### src/rtl/branch_ctrl_pkg.sv
// ----------------------------------------------------------------------------
// branch_ctrl_pkg
// Shared definitions for the branch controller and the decode-stage condition
// evaluator: condition-code encodings, flag bit positions, FSM states,
// default widths and a saturating counter helper.
// ----------------------------------------------------------------------------
package branch_ctrl_pkg;

   localparam int ADDR_W_DEF       = 16;
   localparam int FLUSH_CYCLES_DEF = 2;
   localparam int CC_W             = 6;
   localparam int COND_W           = 3;
   localparam int CNT_W            = 8;

   // Condition codes carried by br_cond. The six real codes equal the flag
   // bit index they select; the two top codes never take.
   typedef enum logic [COND_W-1:0] {
      COND_LT  = 3'b000,
      COND_GT  = 3'b001,
      COND_LE  = 3'b010,
      COND_GE  = 3'b011,
      COND_EQ  = 3'b100,
      COND_NE  = 3'b101,
      COND_NV0 = 3'b110,
      COND_NV1 = 3'b111
   } cond_e;

   // Flag bit positions inside cc_in / cc_reg: {NE,EQ,GE,LE,GT,LT}.
   localparam int CC_LT = 0;
   localparam int CC_GT = 1;
   localparam int CC_LE = 2;
   localparam int CC_GE = 3;
   localparam int CC_EQ = 4;
   localparam int CC_NE = 5;

   typedef enum logic [1:0] {
      IDLE     = 2'd0,
      WAIT_CC  = 2'd1,
      REDIRECT = 2'd2,
      FLUSH    = 2'd3
   } state_e;

   function automatic logic [CNT_W-1:0] sat_inc(input logic [CNT_W-1:0] v);
      return (v == {CNT_W{1'b1}}) ? v : v + 1'b1;
   endfunction

endpackage

### src/rtl/branch_cond_eval.sv
// ----------------------------------------------------------------------------
// branch_cond_eval
// Purely combinational branch condition evaluator.
//   cond  : 3-bit condition code (see cond_e)
//   flags : 6-bit flag vector {NE,EQ,GE,LE,GT,LT}
//   taken : 1 when the selected flag is set; codes 110/111 never take
// ----------------------------------------------------------------------------
module branch_cond_eval
   import branch_ctrl_pkg::*;
(
   input  logic [COND_W-1:0] cond,
   input  logic [CC_W-1:0]   flags,
   output logic              taken
);

   always_comb begin
      // NOTE: assign a default before the case so no path leaves taken
      // unassigned; otherwise synthesis infers a latch.
      taken = 1'b0;
      case (cond_e'(cond))
         COND_LT: taken = flags[CC_LT];
         COND_GT: taken = flags[CC_GT];
         COND_LE: taken = flags[CC_LE];
         COND_GE: taken = flags[CC_GE];
         COND_EQ: taken = flags[CC_EQ];
         COND_NE: taken = flags[CC_NE];
         default: taken = 1'b0;
      endcase
   end

endmodule

### src/rtl/branch_ctrl.sv
// ----------------------------------------------------------------------------
// branch_ctrl
// Resolves decode-stage branches and jumps, waits for in-flight flags when
// needed, issues a redirect to fetch and squashes younger instructions.
//   clk, rst            : clock, asynchronous active-low reset
//   br_valid/br_is_jump : branch (or unconditional jump) present in decode
//   br_cond, br_target  : condition code and target address
//   cc_valid, cc_in     : new flags written by execute this cycle
//   cc_pending          : a flag writer is in flight, flags not yet valid
//   fetch_ready         : fetch accepts the redirect this cycle
//   stall               : hold fetch and decode
//   redirect_valid/_pc  : redirect request and address
//   flush               : squash younger instructions
//   resolved            : pulse when a branch decision is made
//   taken_cnt           : saturating count of redirects issued
// FLUSH_CYCLES must lie in 1..7 (3-bit down-counter).
// ----------------------------------------------------------------------------
module branch_ctrl
   import branch_ctrl_pkg::*;
#(
   parameter int ADDR_W       = ADDR_W_DEF,
   parameter int FLUSH_CYCLES = FLUSH_CYCLES_DEF
) (
   input  logic              clk,
   input  logic              rst,
   input  logic              br_valid,
   input  logic              br_is_jump,
   input  logic [COND_W-1:0] br_cond,
   input  logic [ADDR_W-1:0] br_target,
   input  logic              cc_valid,
   input  logic [CC_W-1:0]   cc_in,
   input  logic              cc_pending,
   input  logic              fetch_ready,
   output logic              stall,
   output logic              redirect_valid,
   output logic [ADDR_W-1:0] redirect_pc,
   output logic              flush,
   output logic              resolved,
   output logic [CNT_W-1:0]  taken_cnt
);

   localparam logic [2:0] FLUSH_LOAD = 3'(FLUSH_CYCLES - 1);

   state_e            state;
   logic [CC_W-1:0]   cc_reg;
   logic [ADDR_W-1:0] target_q;
   logic [COND_W-1:0] cond_q;
   logic [2:0]        flush_cnt;

   logic [CC_W-1:0]   flags_eff;
   logic [COND_W-1:0] cond_sel;
   logic              taken;
   logic              idle_jump, idle_cond, idle_wait, idle_eval, wait_eval;

   // Same-cycle bypass: fresh flags from execute win over the stored copy.
   assign flags_eff = cc_valid ? cc_in : cc_reg;
   // While waiting, evaluate the latched condition; otherwise the live one.
   assign cond_sel  = (state == WAIT_CC) ? cond_q : br_cond;

   branch_cond_eval u_eval (
      .cond  (cond_sel),
      .flags (flags_eff),
      .taken (taken)
   );

   assign idle_jump = (state == IDLE) && br_valid && br_is_jump;
   assign idle_cond = (state == IDLE) && br_valid && !br_is_jump;
   assign idle_wait = idle_cond && cc_pending && !cc_valid;
   assign idle_eval = idle_cond && !idle_wait;
   assign wait_eval = (state == WAIT_CC) && cc_valid;

   // The input-dependent terms are gated by rst so every output is quiet
   // while reset is held, whatever decode presents.
   assign resolved       = rst && (idle_jump || idle_eval || wait_eval);
   assign stall          = (state == WAIT_CC) || (state == REDIRECT) || (rst && idle_wait);
   assign redirect_valid = (state == REDIRECT);
   assign redirect_pc    = target_q;
   assign flush          = (state == REDIRECT) || (state == FLUSH);

   // NOTE: all state below uses non-blocking assignments so every register
   // samples pre-edge values, independent of statement order.
   always_ff @(posedge clk or negedge rst) begin
      if (!rst) begin
         state     <= IDLE;
         cc_reg    <= '0;
         target_q  <= '0;
         cond_q    <= '0;
         flush_cnt <= '0;
         taken_cnt <= '0;
      end else begin
         if (cc_valid) cc_reg <= cc_in;

         case (state)
            IDLE: begin
               if (idle_jump || (idle_eval && taken)) begin
                  target_q  <= br_target;
                  taken_cnt <= sat_inc(taken_cnt);
                  state     <= REDIRECT;
               end else if (idle_wait) begin
                  target_q <= br_target;
                  cond_q   <= br_cond;
                  state    <= WAIT_CC;
               end
            end
            WAIT_CC: begin
               if (cc_valid) begin
                  if (taken) begin
                     taken_cnt <= sat_inc(taken_cnt);
                     state     <= REDIRECT;
                  end else begin
                     state <= IDLE;
                  end
               end
            end
            REDIRECT: begin
               if (fetch_ready) begin
                  flush_cnt <= FLUSH_LOAD;
                  state     <= FLUSH;
               end
            end
            FLUSH: begin
               if (flush_cnt == 3'd0) state <= IDLE;
               else                   flush_cnt <= flush_cnt - 3'd1;
            end
            default: state <= IDLE;
         endcase
      end
   end

endmodule

### config.mk
export PLATFORM = ihp-sg13g2
export DESIGN_NAME = branch_ctrl
export DESIGN_NICKNAME = d
export VERILOG_FILES = /design/src/rtl/branch_ctrl_pkg.sv /design/src/rtl/branch_cond_eval.sv /design/src/rtl/branch_ctrl.sv
export SDC_FILE = /design/constraint.sdc
export NUM_CORES = 1
export LEC_CHECK = 0
export BUFFER_PORTS_ARGS = -buffer_cell sg13g2_buf_2
export CORE_AREA = 30 30 117 120
export CTS_CLUSTER_SIZE = 8
export DETAILED_ROUTE_END_ITERATION = 12
export DIE_AREA = 0 0 147 150
export GPL_ROUTABILITY_DRIVEN = 0
export GPL_TIMING_DRIVEN = 0
export PLACE_DENSITY = 0.73
export SYNTH_ARGS = -nofsm -noshare
export SYNTH_HDL_FRONTEND = slang
export SYNTH_HIERARCHICAL = 1
export SYNTH_SLANG_ARGS = --single-unit
export TNS_END_PERCENT = 1
### constraint.sdc
create_clock -name clk -period 3.4 [get_ports clk]
set_clock_uncertainty 0.2 [all_clocks]
set_input_delay 0.17 -clock clk [delete_from_list [all_inputs] [get_ports clk]]
set_output_delay 0.17 -clock clk [all_outputs]
set_load 0.02 [all_outputs]
After elaboration in Yosys (flattened, before gate mapping)
Cells that the tools add are included.
{ "totals": {"ff_bits": 38, "in_bits": 32, "out_inout_bits": 28, "word_cells": 75} }
{ "op_classes": {"add_sub_neg": 2, "eq_ne": 16, "n_mux": 20, "bitwise": 1, "reduce_logical": 30} }
{ "ops": {"columns": ["operator", "n"], "rows": [
  ["16-bit 2-to-1 mux", 2],
  ["8-bit 2-to-1 mux", 4],
  ["8-bit case mux with 2 select lines", 1],
  ["2-bit 2-to-1 mux", 6],
  ["1-bit logical AND", 10],
  ["3-bit 2-to-1 mux", 3],
  ["8-bit by 1-bit adder with 8-bit output (second input constant)", 1],
  ["8-bit equality test (second input constant)", 1],
  ["2-bit inequality test (second input constant)", 4],
  ["2-bit case mux with 4 select lines", 1],
  ["4-bit AND reduction", 2],
  ["3-bit by 2-bit equality test with 1-bit output (second input constant)", 2],
  ["3-bit equality test (second input constant)", 2],
  ["3-bit logical NOT", 2],
  ["1-bit logical OR", 6],
  ["6-bit 2-to-1 mux", 1],
  ["1-bit case mux with 6 select lines", 1],
  ["3-bit case mux with 2 select lines", 1],
  ["3-bit AND reduction", 2],
  ["2-bit nonzero test", 3],
  ["2-bit equality test (second input constant)", 2],
  ["2-bit by 1-bit inequality test with 1-bit output (second input constant)", 2],
  ["3-bit by 1-bit equality test with 1-bit output (second input constant)", 1],
  ["1-bit logical NOT", 3],
  ["6 further kinds", 6]
]} }

Logic depth before layout (Yosys ltp)
Gate-level depths: netlist of the first run.
{ "logic_depth": {"depth_word": 11, "depth_mapped": 12, "depth_no_buf": 9} }

By module
Netlist of the first run, hierarchy kept.
{ "modules_own_cells": {"columns": ["mod", "instances", "cells_per_inst", "area_per_inst_um2", "seq_area_each_um2"], "rows": [
  ["branch_ctrl", 1, 151, 3198.7, 1861.6],
  ["branch_cond_eval", 1, 5, 81.6, 0.0]
]} }

Worst setup path before layout of the first run
OpenSTA, ideal clock, no wires.
{ "synth_path": {"path_kind": "reg2reg", "start": "register state[1]", "end": "register target_q[0], in the netlist redirect_pc[0]", "setup_ps": 122, "arrival_ps": 1665, "slack_ps": 1413, "stages_incl_launch_ff": 12, "path_buffers": 3, "period_less_slack_ps": 1987, "path_cell_list": "dfrbpq_1 buf_1 nand2b_1 mux2_1 mux4_1 mux2_1 nor2_1 nand2_1 nand3_1 buf_2 buf_4 mux2_1"} }
{ "synth_via": {"elab_cells_between_ends": 22, "cone_classes": "eq/ne: 6; mux: 3; reduce/logical: 13"} }
{ "synth_rtl": {"columns": ["element", "line", "rtl"], "rows": [
  ["from (decl)", "branch_ctrl.sv:44", "state_e state;"],
  ["from (signal assigned)", "branch_ctrl.sv:84", "state <= IDLE;"],
  ["from (signal assigned)", "branch_ctrl.sv:98", "state <= REDIRECT;"],
  ["from (signal assigned)", "branch_ctrl.sv:102", "state <= WAIT_CC;"],
  ["2-bit by 1-bit equality test with 1-bit output *", "branch_ctrl.sv:58", "assign cond_sel = (state == WAIT_CC) ? cond_q : br_cond;"],
  ["3-bit 2-to-1 mux *", "branch_ctrl.sv:58", null],
  ["net cond_sel[0]", "branch_ctrl.sv:51", "logic [COND_W-1:0] cond_sel;"],
  ["3-bit equality test, or another cell as far along", "branch_cond_eval.sv:20", "case (cond_e'(cond))"],
  ["1-bit case mux with 6 select lines *", "branch_cond_eval.sv:20", null],
  ["net taken", "branch_ctrl.sv:52", "logic taken;"],
  ["1-bit logical AND *", "branch_ctrl.sv:95", "if (idle_jump || (idle_eval && taken)) begin"],
  ["1-bit logical OR *", "branch_ctrl.sv:95", null],
  ["2-bit nonzero test (no source line)", null, null],
  ["2-bit AND reduction (no source line)", null, null],
  ["to (signal assigned)", "branch_ctrl.sv:96", "target_q <= br_target;"],
  ["to (signal assigned)", "branch_ctrl.sv:100", "target_q <= br_target;"],
  ["to (decl)", "branch_ctrl.sv:46", "logic [ADDR_W-1:0] target_q;"]
]} }
Mark *: on every way through the listed nets, which the timed path passes. The rest lies on a longest branch.
A chain may end at the register's enable or synchronous reset.

Worst setup path in the final report of the first run
Ends and elaborated chain as after synthesis.

==> results.toml, run 1 <==
[outcome]
status = "finished, final reports clean"

[layout]
drive_gt1_frac = 0.2727
diodes = 0
largest_reg_flops = 16
areaGrowthSynthToFinish_pct = 36.50
multi_input_area_sq_um = 1317
final_cells = 264
final_cell_area_sq_um = 4478
fin_nets = 296
nFillCells = 359
final-seq-area_sq_um = 1862

[critical_path]
worst-path-buf-inv = 5
crit_required_ps = 3300
r2r_start = "state[1]"
cp_slowest_stage_delay_ps = 240
r2r_cells = 13
r2r-end = "redirect_pc[0]"
startpoint_type = "register"
path_max_fanout = 8
r2r_slack_ps = 930
worstPathCellList = "buf_1 -> buf_1 -> nand2b_1 -> mux2_1 -> mux4_1 -> mux2_1 -> nor2_1 -> nand2_1 -> nand3_1 -> buf_2 -> buf_4 -> buf_1 -> mux2_1"
critPathTopFamily = "multiplexers"
cp_slowest_cell = "mux4_1"
critical_path_class = "reg -> reg"
crit_arrival_ps = 2370
cp-end-kind = "register"

[synth]
ys.flop_type = "dfrbpq_1"
synth_area_leaders = "dfrbpq_1 57%, mux2_1 19%, a21oi_1 3.3%"
synth_area_sq_um = 3280
synth_common_cells = "38 x dfrbpq_1, 34 x mux2_1, 12 x a21oi_1, 10 x nand2_1, 9 x o21ai_1"
synth-seq-area-share = 0.5675
synth-seq-cells = 38
synth.most_common_cell = "dfrbpq_1"
syn_nets = 188
syn_inst = 156
synth_cell_types = 25
syn-mean-instance-area_sq_um = 21.03
ys_warn_count = 4
yosysTopAreaCell = "dfrbpq_1"
synth_top_area_frac = 0.5675

[hold_path]
min_from = "cc_valid"
min_to = "cc_reg[5]"
hold_path_depth = 3
hold_class = "in -> reg"

[pwr]
internal-power_mw = 1.174
pwr-share-clk = 0.123
p_seq_frac = 0.554
power.density_nw_per_um2 = 358.1
fin_total_pwr_mw = 1.604
p_sw_uw = 429.0
power_leakage_nw = 228.7
vdd_drop_max_mv = 3.156
pwr-share-comb = 0.324
switching_share = 0.2675

[floorplan]
io-pin-count = 60
core-area_sq_um = 7512
die_height_um = 150
rows = 23
tap_cells = 0
die_area_sq_um = 22050
die_x_um = 147
start_util = 0.4367

[sta]
drv_slew = 0
setup-violations-final = 0
finalHoldViolations = 0
drv_fanout = 0
rsz0062_at_grt = "no"
tightest_slew_ps = 290.8
min_period_ps = 2466
tns_ps = 0
finalCritPeriodShare = 0.7254
max_freq_ghz = 0.4055
slew_headroom = 0.8840

[clock_network]
clock_latency_ps = 220
cts-root-buf = "buf_4"
clk_pin_slew_ps = 40
ctsLongestPathBuffers = 2
clock_sinks = 38
cts_tree = "built"
post-cts-setup-buffers = 0
numCtsBuffers = 9
cts_resized = 0
holdBufCountCts = 27
cts_max_level = 3

[global_routing]
grt_pass1_wl_mm = 11.46
grt_pass1_vias = 1661
grt_start_max_net_pins = 9
antenna_found_initial = 0
grt.total_usage = 0.04867
overflow = 0

[route]
wl_per_cell_um = 28.92
postRouteAntennaNets = 0
drc_errors = 0
drt-total-wl_mm = 7.635
vias = 1543
dr.pass1.iters = 4
vias_per_cell = 5.845
drt_iter0_drc = 83

[placement]
port_buffers = 59
dpl_cell_area_sq_um = 3896
dpl.cell_count = 226
hpwl_mm = 5.620

[run]
maxCapViolCount = 0
-- power groups by stage --
| stage | Combinational [mW] | Clock (mW) | Sequential, mW |
|---|---|---|---|
| floorplan | 0.240 | 0 | 0.955 |
| global placement | 0.488 | 0 | 0.890 |
| detailed placement | 0.502 | 0 | 0.893 |
| CTS | 0.523 | 0.200 | 0.888 |
| global route | 0.562 | 0.217 | 0.900 |
| finish | 0.519 | 0.197 | 0.888 |
-- final cells by class --
cell class | instances | share of cell area
repair buffers | 97 | 0.2358
clock buffers | 9 | 0.02917
clock inverters | 2 | 0.002431
flip-flops and latches | 38 | 0.4157
multi-input cells | 106 | 0.2942
plain buffers | 6 | 0.01540
inverters | 6 | 0.007293
-- metal layers --
metal / routed length (um) / share of wire / vias to the layer above / global-route usage
Metal4: 76 / 0.010 / 0 / 0
Metal2: 3984 / 0.52 / 721 / 0.1163
Metal1: - / - / 800 / -
Metal5: 0 / 0 / - / 0
Metal3: 3574 / 0.47 / 22 / 0.08231
-- cell families (layout without fill, tap and decap cells) --
group | after synthesis | in the layout | synth area share
mux | 35 | 35 | 0.1997
compound gates | 28 | 28 | 0.08404
simple gates | 42 | 42 | 0.1134
xor+xnor | 1 | 1 | 0.004425
flops | 38 | 38 | 0.5675
buf+inv | 12 | 120 | 0.03097
-- metrics by stage --
| stage | setup slack, ps | utilization | hold slack (ps) |
|---|---|---|---|
| detailed placement | 938.8 | 0.5186 | 89.66 |
| CTS | 927.1 | 0.5961 | 49.80 |
| floorplan | 1413 | - | 67.01 |
| global route | 775.4 | 0.5961 | 41.40 |
| global placement | 1228 | 0.5080 | 90.35 |
| finish | 933.6 | 0.5961 | 56.09 |
-- worst register-to-register path, stage delays in order (launching register included) --
cell	delay, ps
dfrbpq_1	210
buf_1	100
buf_1	140
nand2b_1	180
mux2_1	210
mux4_1	240
mux2_1	170
nor2_1	70
nand2_1	60
nand3_1	50
buf_2	150
buf_4	130
buf_1	210
mux2_1	220
-- worst max path at each step --
stage / from / end / slack [ps] / depth (start not counted)
detailed placement: state[1] / redirect_pc[1] / 940 / 13
finish: state[1] / redirect_pc[0] / 930 / 13
global placement: state[1] / redirect_pc[5] / 1230 / 11
floorplan: state[1] / redirect_pc[0] / 1410 / 11
CTS: state[1] / redirect_pc[1] / 930 / 13
global route: state[1] / redirect_pc[1] / 780 / 13
-- layout by cell type, fill, tap and decap left out --
cell type / instances
nor2_1: 6
mux4_1: 1
a22oi_1: 3
nand3_1: 6
nand2b_1: 6
nor2b_1: 3
and3_1: 1
nand3b_1: 1
buf_1: 14
inv_1: 8
buf_4: 10
a21oi_1: 12
nor4_1: 1
dfrbpq_1: 38
buf_8: 1
xor2_1: 1
and2_1: 4
a21oi_2: 1
nand2_1: 10
nand4_1: 3
mux2_1: 34
a21o_1: 3
dlygate4sd3_1: 27
buf_2: 60
and4_1: 1
o21ai_1: 9
(Power assumes the default switching activity.)
==> run 2, diff against run 1 <==
==> constraint.sdc (replaced) <==
create_clock -name clk -period 2.5 [get_ports clk]
set_clock_uncertainty 0.2 [all_clocks]
set_input_delay 0.125 -clock clk [delete_from_list [all_inputs] [get_ports clk]]
set_output_delay 0.125 -clock clk [all_outputs]
set_load 0.02 [all_outputs]
==> run 2 against run 1 <==
  * Fmax is 5.3% higher
  * Utilization up 0.31 points
  * Non-clock buffer count grew 1
  * Critical path depth stayed put
  * Final cell count up 0.38%
  * Total power grew 36%
  * Register-to-register slack got worse by 780 ps
  * First-iteration DRC count up 30%
  * Cell area up 0.53%
==> results.toml, run 2 (synthesis results as in run 1) <==
[critical_path]
crit_required_ps = 2400
r2r_cells = 13
cp-end-kind = "register"
r2r_start = "state[1]"
crit_arrival_ps = 2250
critical_path_class = "reg -> reg"
r2r_slack_ps = 160
path_max_fanout = 8
startpoint_type = "register"
r2r-end = "redirect_pc[0]"

[layout]
mostFrequentLayoutCells = "61 x buf_2, 38 x dfrbpq_1, 34 x mux2_1, 28 x dlygate4sd3_1, 13 x buf_1"
drive_gt1_frac = 0.2792
largest_reg_flops = 16
final_common_cell = "buf_2"
diodes = 0
areaGrowthSynthToFinish_pct = 37.22
final_cell_area_sq_um = 4502
fin_nets = 297

[clock_network]
ctsLongestPathBuffers = 2
clock_latency_ps = 220
cts-root-buf = "buf_4"
clk_pin_slew_ps = 40
cts_max_level = 3
post-cts-setup-buffers = 0
numCtsBuffers = 9
cts_tree = "built"
clock_sinks = 38

[pwr]
switching_share = 0.2656
pwr-share-clk = 0.122
p_sw_uw = 579.1
pwr-share-comb = 0.324
vdd_drop_max_mv = 3.988
power.density_nw_per_um2 = 484.3
p_seq_frac = 0.554
internal-power_mw = 1.601
power_leakage_nw = 228.0

[route]
dr.pass1.iters = 4
wl_per_cell_um = 28.72
drt_iter0_drc = 108
drt-total-wl_mm = 7.612
vias_per_cell = 5.826
drc_errors = 0
postRouteAntennaNets = 0
vias = 1544

[run]
maxCapViolCount = 0

[global_routing]
antenna_found_initial = 0
grt_start_max_net_pins = 9
grt_pass1_vias = 1661
overflow = 0
grt.total_usage = 0.04867
grt_pass1_wl_mm = 11.46

[floorplan]
tap_cells = 0
core-area_sq_um = 7512
rows = 23
start_util = 0.4367
io-pin-count = 60
die_area_sq_um = 22050
die_height_um = 150
die_x_um = 147

[sta]
drv_fanout = 0
drv_slew = 0
finalCritPeriodShare = 0.9367
slew_headroom = 0.8843
rsz0062_at_grt = "no"
tns_ps = 0
tightest_slew_ps = 290.0
setup-violations-final = 0
max_freq_ghz = 0.4270
min_period_ps = 2342
worst_hold_slack_ps = 18.80
finalHoldViolations = 0

[placement]
hpwl_mm = 5.620
dpl_cell_area_sq_um = 3896
port_buffers = 59

[hold_path]
hold_class = "in -> async"

[outcome]
status = "finished, final reports clean"
[run 2: cell types whose count changed in the layout (fill, tap and decap cells not counted)]
cell,previous run,this run
buf_1,14,13
buf_2,60,61
dlygate4sd3_1,27,28
nand2b_1,6,5
nand2b_2,0,1
[run 2: final cells by class]
| type | count | area, sq um |
|---|---|---|
| fill | 356 | 3010 |
| sequential | 38 | 1862 |
| clock buffer | 9 | 130.6 |
| multi-input combinational | 106 | 1323 |
| buffer | 6 | 68.95 |
| clock inverter | 2 | 10.89 |
| timing repair buffer | 98 | 1074 |
| inverter | 6 | 32.66 |
[run 2: timing repair]
item                                   in CTS  in global routing
resized for setup                           0                  2
setup endpoints to repair                   0                  8
endpoints found under the hold margin      30                  2
hold buffers                               27                  1
[run 2: worst max path at each step]
| stage | start | end | slack, ps |
|---|---|---|---|
| 6_report | state[1] | redirect_pc[0] | 160 |
| 5_1_grt | state[1] | redirect_pc[1] | 20 |
| 4_1_cts | state[1] | redirect_pc[1] | 30 |
| 3_5_place_dp | state[1] | redirect_pc[1] | 40 |
| 3_3_place_gp | state[1] | redirect_pc[5] | 330 |
| 2_1_floorplan | state[1] | redirect_pc[0] | 510 |
[run 2: power by group through the flow]
stage	sequential [mW]	clock, mW	combinational, mW
after floorplan	1.30	0	0.326
after global placement	1.21	0	0.664
after detailed placement	1.22	0	0.682
after CTS	1.21	0.272	0.711
after global routing	1.23	0.295	0.768
final	1.21	0.265	0.707
[run 2: stage by stage]
| step | power [mW] | std cells | util | setup slack, ps |
|---|---|---|---|---|
| floorplan | 1.625 | 156 | - | 513.3 |
| global placement | 1.874 | 215 | 0.5080 | 328.0 |
| detailed placement | 1.897 | 226 | 0.5186 | 38.80 |
| CTS | 2.191 | 264 | 0.5961 | 27.12 |
| global route | 2.289 | 265 | 0.5993 | 16.25 |
| finish | 2.180 | 265 | 0.5993 | 158.2 |
[run 2: routing by layer]
metal | wire length, um | vias to the layer above | GRT usage | share of wire
Metal1 | - | 801 | - | -
Metal2 | 3969 | 716 | 0.1163 | 0.52
Metal3 | 3551 | 25 | 0.08231 | 0.47
Metal4 | 90 | 2 | 0 | 0.012
Metal5 | 0 | - | 0 | 0
[run 2: critical path, stage by stage, from the launching register on]
cell	delay, ps
dfrbpq_1	210
buf_1	100
buf_1	140
nand2b_2	170
mux2_1	190
mux4_1	240
mux2_1	170
nor2_1	70
nand2_1	60
nand3_1	50
buf_2	150
buf_4	130
buf_2	150
mux2_1	190
